## src/rtl/pipe_stage_reg_pkg.sv

```systemverilog
// rtl/pipe_stage_reg_pkg.sv - shared pipeline stage-register types and default widths
package pipe_stage_reg_pkg;

    localparam int PIPE_DATA_W = 16;
    localparam int PIPE_ADDR_W = 16;
    localparam int PIPE_CNT_W  = 16;

    typedef enum logic [1:0] {
        ST_EMPTY = 2'd0,
        ST_ONE   = 2'd1,
        ST_TWO   = 2'd2
    } stage_state_e;

    // A stage can take a new entry unless both main and skid registers are occupied.
    function automatic logic stage_has_room(stage_state_e s);
        return (s != ST_TWO);
    endfunction

endpackage

```

## src/rtl/pipe_stage_reg_sat_counter.sv

```systemverilog
// rtl/pipe_stage_reg_sat_counter.sv - saturating event counter
module sat_counter #(
    parameter int CNT_W = 16
) (
    input  logic             clk,
    input  logic             rst,
    input  logic             inc,
    output logic [CNT_W-1:0] count
);

    logic [CNT_W-1:0] count_q;
    logic [CNT_W-1:0] count_d;

    always_comb begin
        count_d = count_q;
        if (inc && (count_q != {CNT_W{1'b1}})) begin
            count_d = count_q + {{(CNT_W-1){1'b0}}, 1'b1};
        end
    end

    always_ff @(posedge clk or posedge rst) begin
        if (rst) begin
            count_q <= '0;
        end else begin
            count_q <= count_d;
        end
    end

    assign count = count_q;

endmodule

```

## src/rtl/pipe_stage_reg.sv

```systemverilog
// rtl/pipe_stage_reg.sv - two-entry skid pipeline register with flush and stall counter
module pipe_stage_reg
    import pipe_stage_reg_pkg::*;
#(
    parameter int DATA_W = PIPE_DATA_W,
    parameter int ADDR_W = PIPE_ADDR_W,
    parameter int CNT_W  = PIPE_CNT_W
) (
    input  logic              clk,
    input  logic              rst,
    input  logic              in_valid,
    output logic              in_ready,
    input  logic [ADDR_W-1:0] in_addr,
    input  logic [DATA_W-1:0] in_instr,
    input  logic              in_hit,
    input  logic              flush,
    output logic              out_valid,
    input  logic              out_ready,
    output logic [ADDR_W-1:0] out_addr,
    output logic [DATA_W-1:0] out_instr,
    output logic              out_hit,
    output logic [CNT_W-1:0]  stall_cnt
);

    stage_state_e      state_q, state_d;
    logic              in_ready_q, in_ready_d;
    logic [ADDR_W-1:0] main_addr_q, main_addr_d;
    logic [DATA_W-1:0] main_instr_q, main_instr_d;
    logic              main_hit_q, main_hit_d;
    logic [ADDR_W-1:0] skid_addr_q, skid_addr_d;
    logic [DATA_W-1:0] skid_instr_q, skid_instr_d;
    logic              skid_hit_q, skid_hit_d;
    logic              in_fire;
    logic              out_fire;
    logic              stall_inc;

    assign out_valid = (state_q != ST_EMPTY);
    assign in_fire   = in_valid & in_ready_q;
    assign out_fire  = out_valid & out_ready;
    assign stall_inc = out_valid & ~out_ready & ~flush;

    always_comb begin
        state_d      = state_q;
        main_addr_d  = main_addr_q;
        main_instr_d = main_instr_q;
        main_hit_d   = main_hit_q;
        skid_addr_d  = skid_addr_q;
        skid_instr_d = skid_instr_q;
        skid_hit_d   = skid_hit_q;

        // Flush only drops occupancy; payload registers keep their last contents.
        if (flush) begin
            state_d = ST_EMPTY;
        end else begin
            case (state_q)
                ST_EMPTY: begin
                    if (in_fire) begin
                        state_d      = ST_ONE;
                        main_addr_d  = in_addr;
                        main_instr_d = in_instr;
                        main_hit_d   = in_hit;
                    end
                end
                ST_ONE: begin
                    if (in_fire && out_fire) begin
                        main_addr_d  = in_addr;
                        main_instr_d = in_instr;
                        main_hit_d   = in_hit;
                    end else if (in_fire) begin
                        state_d      = ST_TWO;
                        skid_addr_d  = in_addr;
                        skid_instr_d = in_instr;
                        skid_hit_d   = in_hit;
                    end else if (out_fire) begin
                        state_d = ST_EMPTY;
                    end
                end
                ST_TWO: begin
                    if (out_fire) begin
                        state_d      = ST_ONE;
                        main_addr_d  = skid_addr_q;
                        main_instr_d = skid_instr_q;
                        main_hit_d   = skid_hit_q;
                    end
                end
                default: state_d = ST_EMPTY;
            endcase
        end

        in_ready_d = stage_has_room(state_d);
    end

    always_ff @(posedge clk or posedge rst) begin
        if (rst) begin
            state_q      <= ST_EMPTY;
            in_ready_q   <= 1'b1;
            main_addr_q  <= '0;
            main_instr_q <= '0;
            main_hit_q   <= 1'b0;
            skid_addr_q  <= '0;
            skid_instr_q <= '0;
            skid_hit_q   <= 1'b0;
        end else begin
            state_q      <= state_d;
            in_ready_q   <= in_ready_d;
            main_addr_q  <= main_addr_d;
            main_instr_q <= main_instr_d;
            main_hit_q   <= main_hit_d;
            skid_addr_q  <= skid_addr_d;
            skid_instr_q <= skid_instr_d;
            skid_hit_q   <= skid_hit_d;
        end
    end

    assign in_ready  = in_ready_q;
    assign out_addr  = main_addr_q;
    assign out_instr = main_instr_q;
    assign out_hit   = main_hit_q;

    sat_counter #(
        .CNT_W(CNT_W)
    ) u_stall_cnt (
        .clk  (clk),
        .rst  (rst),
        .inc  (stall_inc),
        .count(stall_cnt)
    );

endmodule
```

## config.mk

```make
export PLATFORM = ihp-sg13g2
export DESIGN_NAME = pipe_stage_reg
export DESIGN_NICKNAME = d
export VERILOG_FILES = /design/src/rtl/pipe_stage_reg_pkg.sv /design/src/rtl/pipe_stage_reg_sat_counter.sv /design/src/rtl/pipe_stage_reg.sv
export SDC_FILE = /design/constraint.sdc
export NUM_CORES = 1
export LEC_CHECK = 0
export BUFFER_PORTS_ARGS = -buffer_cell sg13g2_buf_2
export CAP_MARGIN = 30
export CORE_MARGIN = 20
export CORE_UTILIZATION = 59
export DETAILED_ROUTE_END_ITERATION = 6
export GPL_TIMING_DRIVEN = 0
export PLACE_DENSITY_LB_ADDON = 0.12
export SYNTH_ARGS = -nofsm -noshare
export SYNTH_HDL_FRONTEND = slang
export SYNTH_SLANG_ARGS = --single-unit
```

## constraint.sdc

```tcl
create_clock -name clk -period 4.15 [get_ports clk]
set_input_delay 0.415 -clock clk [delete_from_list [all_inputs] [get_ports clk]]
set_output_delay 0.415 -clock clk [all_outputs]
set_load 0.05 [all_outputs]
```

==> impl_summary.md, run 1 <==
Outcome
The run finished, with violations left. The final reports fail on max-fanout violations.

Placement
The final HPWL from detailed placement is 9.40 mm. At the end of routability-driven placement, the weighted congestion stood at between 0.5 and 0.6. Input and output buffers added on the ports amount to 88.

Synthesis
The number of different library cells used by synthesis comes to 26. The cell area after synthesis is just under 7000 sq um. By area the synthesized netlist is led by sg13g2_dfrbpq_1 60%, sg13g2_mux2_1 27%, sg13g2_a21oi_1 1.8%. The net count after synthesis is ~320. For this run, the number of Yosys warnings is 1. Synthesis produced between 200 and 300 cells. The commonest cells after synthesis are 102 x sg13g2_mux2_1, 85 x sg13g2_dfrbpq_1, 14 x sg13g2_a21oi_1, 11 x sg13g2_inv_1, 9 x sg13g2_nand2_1. The average size of a mapped cell is 24.5 sq um. Synthesis inferred between 80 and 90 register bits. Summing the sequential cell areas from Yosys gives approximately 60% of the chip area. The most repeated cell in the gate-level netlist after synthesis is sg13g2_mux2_1. sg13g2_dfrbpq_1 takes more of the synthesized area than any other cell. Of the post-synthesis cell area, the dominant cell type holds about 60%. For this run, the leading register cell type out of synthesis is sg13g2_dfrbpq_1.

Floorplan
The design received a total of 0 well taps at floorplan. The die boundary width is 149 microns. In this run the vertical extent of the chip is approximately 150 microns.

The effective utilization at floorplan is 60.9%. The floorplan step defined a die boundary enclosing approximately 22000 sq um. roughly 90 I/O pins were placed.

The floorplan row count is 28. The total area inside the core boundary comes to about 11000 sq um.

Drt
The routed design has around 12 mm of wire. The first-iteration detailed-routing DRC count is 117. Dividing the detail-routed via count by the number of cells gives about 6.

In this run the remaining antenna-violating nets after routing total 0. Dividing the detail-routed wire length by the instance count gives between 20 and 30 microns. The number of remaining DRC errors is 0. The pre-antenna-repair detailed-routing pass consisted of 4 iterations.

The via count of the routed design is 2576.

STA
The number of hold-slack violations in the final timing report is 0. The post-route fraction of the period consumed by the critical path is between 30% and 40%. The worst relative slew slack is roughly four fifths. The final max-slew violation count is 0.

For the final routed database, the setup TNS stands at 0 ns. The achievable frequency is approximately 660 MHz. Setup violations remaining at the end of the flow were counted as 0.

Setup repair after global routing left no endpoint under its margin. The slew of the pin with the lowest slew margin is around 0.49 ns. The max-fanout violation count is 1. The clock period could shrink to roughly 1.5 ns. The worst clock skew is between 0.003 and 0.004 ns.

Clocking
The count of instances resized after the clock tree is built is 0. Counting every sink on the clock net gives 85. Buffers inserted to repair hold after CTS numbered 0. The TritonCTS clock tree is built. The maximum clock insertion buffer count is 2. The number of clock buffers added by TritonCTS is 17. The maximum level of the CTS H-tree is 4. The source-to-sink clock delay at the later pin of the worst-skew pair is 0.33 ns. The tree is rooted in a sg13g2_buf_4. The clock transition time at the flip-flop clock pins of the worst setup and hold paths is approximately 0.030 ns. Buffers added to address setup during post-CTS repair amount to 0.

Critical path
The data arrival time at the worst-slack endpoint is between 1.5 and 2 ns. Measured in cells, the most critical reg-to-reg path has a length of 7. The kind of capture point of the worst setup path is a flip-flop. STA classifies the critical path startpoint as a flip-flop.

The largest fanout of any net on the critical path is 8. The data required time of the critical path is 4.36 ns. The start-to-end type of the worst setup path is reg2reg.

Global route
The first global-routing pass estimated between 15 and 20 mm of wire. The via count of the first global-routing pass was 2757. The initial antenna violation count is 0. Global routing finished with a remaining overflow of 0. Entering global routing, the biggest net connects 17 pins. The global routing usage summed across all routing layers is roughly 7.7%.

Finish
The final layout contains 454 nets. The layout-stage area growth over the synthesis result is 20.6%. The number of antenna diodes is 0. The fraction of final layout cells sized beyond drive strength 1 is between 20% and 30%.

Min path
The number of stages on the worst hold path is 2. The tightest min-delay check is of the in2reg type.

Run
The max-cap check violation count is 0.

Pwr
The leakage power summed over all cells is roughly 0.25 uW. After layout, the design draws a total of approximately 2400 uW. The highest ir drop seen on vdd is 2310 uV.

For this design the ratio of total power to cell area is about 280 nW/um^2.
==> sequential cells by signal (all words and copies together) (netlist names) <==
| register | count |
|---|---|
| skid_hit_q | 1 |
| out_addr | 16 |
| out_instr | 16 |
| in_ready | 1 |
| u_stall_cnt.count | 16 |
| out_hit | 1 |
| state_q | 2 |
| skid_addr_q | 16 |
| skid_instr_q | 16 |
==> cell families after synthesis <==
group / count (synthesis) / share of synthesized area (%)
DFF: 85 / 59.8
muxes: 102 / 26.6
and+or+nand+nor: 52 / 7.09
buffers and inverters: 22 / 3.08
xor gates and xnor gates: 4 / 0.834
AOI/OAI and AO/OA: 19 / 2.58
==> worst max-delay path: stages, from the launching register on <==
cell and delay, ns:
sg13g2_dfrbpq_1 0.23, sg13g2_nor2b_1 0.12, sg13g2_buf_2 0.13, sg13g2_a22oi_1 0.09, sg13g2_a21oi_2 0.23, sg13g2_buf_8 0.14
sg13g2_buf_1 0.23, sg13g2_mux2_1 0.22
==> where the power goes <==
group	switching, uW	internal [uW]
sequential	77.0	1360
clock	208	298
combinational	265	181
total	550	1830
==> final timing paths <==
check                                                 start                                end  slack (ns)
max                                    state_q[1]$_DFF_PP0_           out_instr[8]$_DFFE_PP0P_        2.64
min                                                   flush               state_q[0]$_DFF_PP0_        0.24
max reg2reg                            state_q[1]$_DFF_PP0_           out_instr[8]$_DFFE_PP0P_        2.64
min reg2reg                u_stall_cnt.count[8]$_DFFE_PP0P_   u_stall_cnt.count[8]$_DFFE_PP0P_        0.31
max in group asynchronous                               rst  u_stall_cnt.count[12]$_DFFE_PP0P_        3.11
min in group asynchronous                               rst        skid_instr_q[5]$_DFFE_PP0P_        0.47
==> metal layers <==
layer | GRT usage (%) | wire length (microns) | up-vias
Metal1 | - | - | 1362
Metal3 | 11.6 | 5190 | 46
Metal5 | 0 | 0 | -
Metal4 | 0 | 228 | 0
Metal2 | 20.1 | 6640 | 1168
==> layout by cell type (no fill, tap or decap), drive strengths merged, types with 2 or more instances in the layout <==
cell      n
a21oi    15
nand3     6
buf     141
xor2      2
and3      2
inv      22
nor3      5
nor2b     5
nor4      5
and2      4
nand4     8
nor2      6
dfrbpq   85
mux2    102
xnor2     2
nand2     9
o21ai     3
==> final cells by class <==
class	instances	area, sq um
Inverter	11	59.9
Clock buffer	17	392
Fill cell	475	3040
Buffer	11	154
Clock inverter	11	59.9
Timing Repair Buffer	113	980
Multi-Input combinational cell	177	2580
Sequential cell	85	4160
==> metrics by stage <==
step	area, sq um	setup WS [ns]	hold WS, ns	util (%)	std cells
2_1_floorplan	6960	2.06	0.299	-	284
3_3_place_gp	7760	1.46	0.288	67.9	372
3_5_place_dp	7940	2.38	0.300	69.5	397
4_1_cts	8390	2.61	0.230	73.4	425
5_1_grt	8390	2.51	0.232	73.4	425
6_report	8390	2.64	0.240	73.4	425
(Power assumes the default switching activity.)
==> inputs of run 2 (changes only) <==
CORE_UTILIZATION = 54   (was 59)
clock period = 1.4 ns   (was 4.15 ns; I/O delays follow)
==> impl_summary.md, run 2 (synthesis gave the netlist of run 1 again) <==
Critical path
The largest fanout of any net on the critical path is 8. The data arrival time at the worst-slack endpoint is roughly 1.5 ns. The startpoint kind of the worst setup timing path is a flip-flop. The worst setup path is captured at a flip-flop. The worst register-to-register path has a depth of 8.

For the worst setup path, the data required time is 1.62 ns. The start-to-end type of the worst setup path is reg2reg.

Finish
The number of antenna diodes is 0. In the final layout, the share of cells above drive strength 1 is 28.3%. From synthesis to final layout, the design area changed by 28.6%.

The utilization after layout is approximately 72%. The library cells used most frequently in the layout, excluding fill and tap cells, are 102 x sg13g2_mux2_1, 95 x sg13g2_buf_2, 85 x sg13g2_dfrbpq_1. The finished layout holds ~460 standard cells, fillers aside. The library cell used most frequently in the layout, excluding fill and tap cells, is sg13g2_mux2_1. The layout net count is around 490.

Drt
Summed over all nets, wire length on Metal4 after detailed routing comes to approximately 190 microns. The first-iteration detailed-routing DRC count is 110. The detailed-router iteration count before antenna repair is 4. The per-cell routed wire length is approximately 28 microns. The number of remaining DRC errors is 0. The detailed router placed about 2700 vias in this run. The detail route stage leaves a number of antenna-violating nets equal to 0. Summed over all layers, the routed wires come to roughly 13 mm. Dividing the detail-routed via count by the number of cells gives 5.88. The length of routed Metal3 wiring is 5.59 mm. For this block, wires on Metal2 add up to about 7 mm.

Min path
The number of stages on the worst hold path is 2. The worst hold path belongs to the class in2reg.

Global route
Entering global routing, the biggest net connects 17 pins. The global routing usage summed across all routing layers is 7.48%. The wire length of the first global-routing pass is approximately 20 mm. The initial antenna violation count is 0. The via count of the first global-routing pass was ~3000. Summed over all layers, the global routing overflow is 0.

Clocking
The H-tree generated during clock tree synthesis spans 4 levels. The number of CTS-inserted buffers is 17. The clock transition time at the flip-flop clock pins of the worst setup and hold paths is 0.04 ns. TritonCTS built the clock tree. The maximum clock insertion buffer count is 2. The CTS root buffer is sg13g2_buf_4. The tree built by TritonCTS fans out to 85 sinks. The source-to-sink clock delay at the later pin of the worst-skew pair is between 0.3 and 0.4 ns.

STA
Setup violations remaining at the end of the flow were counted as 0. The worst clock skew is 0.00351 ns. The shortest clock period the worst path allows after layout is 1.26 ns.

The number of hold-slack violations in the final timing report is 0. The total negative slack for setup checks is 0 ns. Measured against its own limit, the worst slew margin works out to a little under nine tenths. The final max-slew violation count came to 0. Setup repair after global routing left no endpoint under its margin.

The max-fanout violation count was 1. In the finished design, the share of the clock period the worst path needs comes to approximately nine tenths. The slew of the pin with the lowest slew margin is about 0.36 ns. Static timing analysis puts the maximum clock frequency at 793 MHz.

Outcome
The run finished, with violations left. The checks that failed: max-fanout violations.

Placement
The placed cell count is between 300 and 400. The routability congestion estimate is between 0.5 and 0.6. The final HPWL from detailed placement is between 9 and 10 mm. Input and output buffers added on the ports amount to between 80 and 90.

Floorplan
The die covers 23600 sq um. The effective utilization at floorplan is approximately 56%. The top-level port count is slightly below 90.

The die boundary width is ~150 microns. The floorplan row count is 29. The number of tap instances is 0. The area of the core is approximately 12000 sq um.

The floorplan step set the die height to roughly 150 microns.

Run
The max-cap check violation count is 0.

Pwr
Across the VDD grid, the largest voltage drop is 10700 uV. The power density over the cells is 799 nW/um^2. The leakage power summed over all cells is around 0.29 uW. The overall power after layout is a little over 7000 uW.
-- run 2: report_power, final --
part | switching, uW | internal, uW
Sequential | 224 | 4020
Combinational | 795 | 590
Clock | 638 | 885
Total | 1660 | 5490
-- run 2: metal layers --
metal / track usage (%) / vias to the layer above / part of all wire, %
Metal5: 0 / - / 0.039
Metal4: 0 / 2 / 1.5
Metal3: 11.7 / 48 / 44
Metal2: 19.1 / 1210 / 54
Metal1: - / 1423 / -
-- run 2: what timing repair did --
| item | CTS | global route |
|---|---|---|
| hold buffers | 21 | 8 |
| pin swaps | 1 | 0 |
| setup endpoints to repair | 24 | 54 |
| gates resized for setup | 3 | 12 |
| setup buffers | 2 | 0 |
| hold endpoints to repair | 21 | 8 |
-- run 2: path summary, 6_finish.rpt --
kind | from | to | slack (ns)
worst max-delay path | state_q[1]$_DFF_PP0_ | out_instr[12]$_DFFE_PP0P_ | 0.14
worst min-delay path | in_instr[10] | skid_instr_q[10]$_DFFE_PP0P_ | 0.01
worst max register to register | state_q[1]$_DFF_PP0_ | out_instr[12]$_DFFE_PP0P_ | 0.14
worst min register to register | u_stall_cnt.count[8]$_DFFE_PP0P_ | u_stall_cnt.count[8]$_DFFE_PP0P_ | 0.31
max in group asynchronous | rst | u_stall_cnt.count[9]$_DFFE_PP0P_ | 0.65
min in group asynchronous | rst | skid_addr_q[11]$_DFFE_PP0P_ | 0.17
-- run 2: final cells by class --
type / count / area, sq um
sequential: 85 / 4160
fill: 532 / 3470
multi-input combinational: 177 / 2600
timing repair buffer: 144 / 1520
clock buffer: 17 / 392
buffer: 11 / 160
inverter: 11 / 61.7
clock inverter: 11 / 59.9
-- run 2: stage by stage --
| step | hold slack (ns) | worst slack, ns | cell area (sq um) |
|---|---|---|---|
| floorplan | 0.193 | 0.139 | 6960 |
| global placement | 0.289 | -0.0631 | 7760 |
| detailed placement | 0.299 | -0.111 | 7940 |
| CTS | 0.000114 | 0.0258 | 8770 |
| global route | 0.00122 | 0.0247 | 8950 |
| finish | 0.0148 | 0.140 | 8950 |
-- run 2: critical path: stages (launching register included) --
cell and delay [ns]:
sg13g2_dfrbpq_1 0.24, sg13g2_nor2b_1 0.13, sg13g2_buf_4 0.13, sg13g2_a22oi_1 0.08, sg13g2_a21oi_2 0.10, sg13g2_buf_8 0.10, sg13g2_buf_8 0.07, sg13g2_buf_4 0.12
sg13g2_mux2_1 0.17
==> inputs of run 3 (changes only) <==
MAX_ROUTING_LAYER = Metal4   (was unset)
==> impl_summary.md, run 3 (synthesis gave the netlist of run 1 again) <==
Pwr
Per report_power, the combinational group accounts for between 15 and 20% of the total. Cell internal power was estimated by the tool at between 5000 and 6000 uW. The net switching power is around 1700 uW. In this run the power density over the cells is 799 nW/um^2. In this run, the clock network consumes a little over a fifth of the power. In this run, flip-flops and latches consume around three fifths of the power. The leakage power summed over all cells is between 0.2 and 0.3 uW.

The highest ir drop seen on vdd is ~11000 uV. The proportion of total power due to net switching is ~23%.

Min path
The path class of the tightest hold or removal check is in2reg. The worst hold path passes through 2 cells.

Clocking
The source-to-sink clock delay at the later pin of the worst-skew pair is 0.33 ns. The clock sink total is between 80 and 90. The maximum clock insertion buffer count is 2. The CTS root buffer is sg13g2_buf_4.

Buffers inserted during clock tree synthesis total 17. The clock transition time at the flip-flop clock pins of the worst setup and hold paths is roughly 0.030 ns. The maximum level of the CTS H-tree is 4. The TritonCTS clock tree is built.

STA
For the pin with the worst max-slew slack, the measured transition is approximately 0.36 ns. The slack of the critical path is between 0.09 and 0.1 ns. The max-fanout violation count is 1. The total negative slack for setup checks is 0 ns. The final max-slew violation count is 0. Clock skew on the completed layout was measured at between 0.003 and 0.004 ns. Static timing analysis puts the maximum clock frequency at 769 MHz. The worst relative slew slack is 85.7%. Setup repair after global routing left no endpoint under its margin.

The shortest clock period the worst path allows after layout is 1.30 ns. The final-report setup violation count is 0. The post-route fraction of the period consumed by the critical path is between 90% and 100%. The number of hold-slack violations in the final timing report was 0.

Floorplan
For this configuration, the core starts out at a cell density of 56.0%. The number of tap instances is 0. The die covers 23600 sq um.

The floorplan row count is 29. 89 I/O pins were placed. The area of the core is between 10000 and 15000 sq um. Measured along the x axis, the die boundary spans 154 microns. The die is 154 microns tall.

Global route
The via count of the first global-routing pass is 2929. The wire length of the first global-routing pass is slightly below 20 mm. Summed over all layers, the global routing overflow is 0.

The maximum number of pins on one net before global-route repair is 17. The initial antenna violation count is 0. The global routing usage summed across all routing layers is 10.4%.

Outcome
The flow ran to the end, but the final reports show violations. The final reports fail on max-fanout violations.

Drt
In this run the remaining antenna-violating nets after routing total 0. Dividing the detail-routed via count by the number of cells gives approximately 5.9. For this block, the initial DRC count from the detailed router was just over 100. In the routed design, unresolved DRC markers number 0. The detailed-router iteration count before antenna repair is 4. The via count of the routed design is between 2000 and 3000.

The per-cell routed wire length is approximately 28 microns. The final layout contains routed wiring with a total length of 12.6 mm.

Run
The max-cap check violation count is 0.

Finish
Leaving out fill and tap cells, the most frequent cells in the layout are 102 x sg13g2_mux2_1, 96 x sg13g2_buf_2, 85 x sg13g2_dfrbpq_1. The layout-stage area growth over the synthesis result is 28.4%. In the final design database the tool counted between 400 and 500 nets. 0 antenna diodes ended up in the layout.

Leaving out fill and tap cells, the most frequent cell in the layout is sg13g2_mux2_1. The fraction of final layout cells sized beyond drive strength 1 is between 20% and 30%.

Placement
Detailed placement finished with a half-perimeter wire length of roughly 9.4 mm. The count of port buffers added during placement is about 90. OpenSTA, run right after detailed placement, puts the worst setup slack at -0.111 ns. At the end of routability-driven placement, the weighted congestion stood at 0.660.

Critical path
The signal on the critical path passes through nor2b_1, buf_4, a22oi_1, a21oi_2, buf_8, buf_8, buf_2, mux2_1. The kind of capture point of the worst setup path is a flip-flop. STA classifies the critical path startpoint as a flip-flop. The cell type group with the largest total delay on the critical path is buffers and inverters.

The worst-path cell with the longest stage delay is sg13g2_dfrbpq_1. The cell that appears most often on the critical path is sg13g2_buf_8. The largest fanout of any net on the critical path is 8.

The start-to-end type of the worst setup path is reg2reg. The largest single stage delay on the critical path is approximately 0.23 ns. At the worst endpoint, the required time is about 1.6 ns.

The critical path runs through a total of 8 cells. The register-to-register setup slack is around 0.099 ns. The number of cells on the worst reg-to-reg path is 8.

For the worst setup path, the data arrival time is 1.52 ns. Together, buffers and inverters on the worst path number 4.
## run 3: cell types whose count changed in the layout (fill, tap and decap cells not counted)
cell / previous run / this run
sg13g2_buf_2: 95 / 96
sg13g2_buf_4: 8 / 6
sg13g2_buf_1: 20 / 21
## run 3: worst paths after layout
check,startpoint,to
max in group asynchronous,rst,u_stall_cnt.count[9]$_DFFE_PP0P_
worst min register to register,u_stall_cnt.count[8]$_DFFE_PP0P_,u_stall_cnt.count[8]$_DFFE_PP0P_
worst max-delay path,state_q[1]$_DFF_PP0_,out_instr[2]$_DFFE_PP0P_
worst min-delay path,in_hit,skid_hit_q$_DFFE_PP0P_
worst max register to register,state_q[1]$_DFF_PP0_,out_instr[2]$_DFFE_PP0P_
min in group asynchronous,rst,skid_addr_q[11]$_DFFE_PP0P_
## run 3: what timing repair did
action / in CTS / in global routing
gates resized for setup: 3 / 9
hold endpoints to repair: 21 / 8
setup buffers: 2 / 0
hold buffers: 21 / 8
endpoints found under the setup margin: 24 / 54
pin swaps: 1 / 0
## run 3: final cells by class
cell class	instances	area (sq um)
inverter	11	61.7
fill	535	3480
multi-input combinational	177	2600
buffer	11	160
clock inverter	11	59.9
timing repair buffer	144	1500
sequential	85	4160
clock buffer	17	392
## run 3: worst reg2reg max path, stage delays in order (launching register included)
cell	delay, ns
sg13g2_dfrbpq_1	0.23
sg13g2_nor2b_1	0.13
sg13g2_buf_4	0.13
sg13g2_a22oi_1	0.08
sg13g2_a21oi_2	0.10
sg13g2_buf_8	0.10
sg13g2_buf_8	0.07
sg13g2_buf_2	0.14
sg13g2_mux2_1	0.19
## run 3: power by group through the flow
| stage | sequential [uW] | combinational (uW) | clock (uW) |
|---|---|---|---|
| finish | 4240 | 1380 | 1520 |
| CTS | 4240 | 1380 | 1550 |
| global placement | 4260 | 1300 | 0 |
| detailed placement | 4280 | 1330 | 0 |
| global route | 4290 | 1480 | 1630 |
| floorplan | 4710 | 474 | 0 |
## run 3: per-layer routing
metal	vias to the layer above	global-route usage, %	routed length (microns)
Metal1	1426	-	-
Metal2	1213	19.0	6770
Metal3	52	11.7	5590
Metal4	0	0	232
Metal5	-	-	0
## run 3: through the flow
| stage | instance area (sq um) | power (uW) | cells | hold slack (ns) | util, % |
|---|---|---|---|---|---|
| after floorplan | 6960 | 5180 | 284 | 0.193 | - |
| after global placement | 7760 | 5560 | 372 | 0.289 | 62.5 |
| after detailed placement | 7940 | 5610 | 397 | 0.299 | 64.0 |
| after CTS | 8770 | 7180 | 448 | 0.000114 | 70.6 |
| after global routing | 8940 | 7400 | 456 | 0.00218 | 72.0 |
| final | 8940 | 7140 | 456 | 0.0157 | 72.0 |
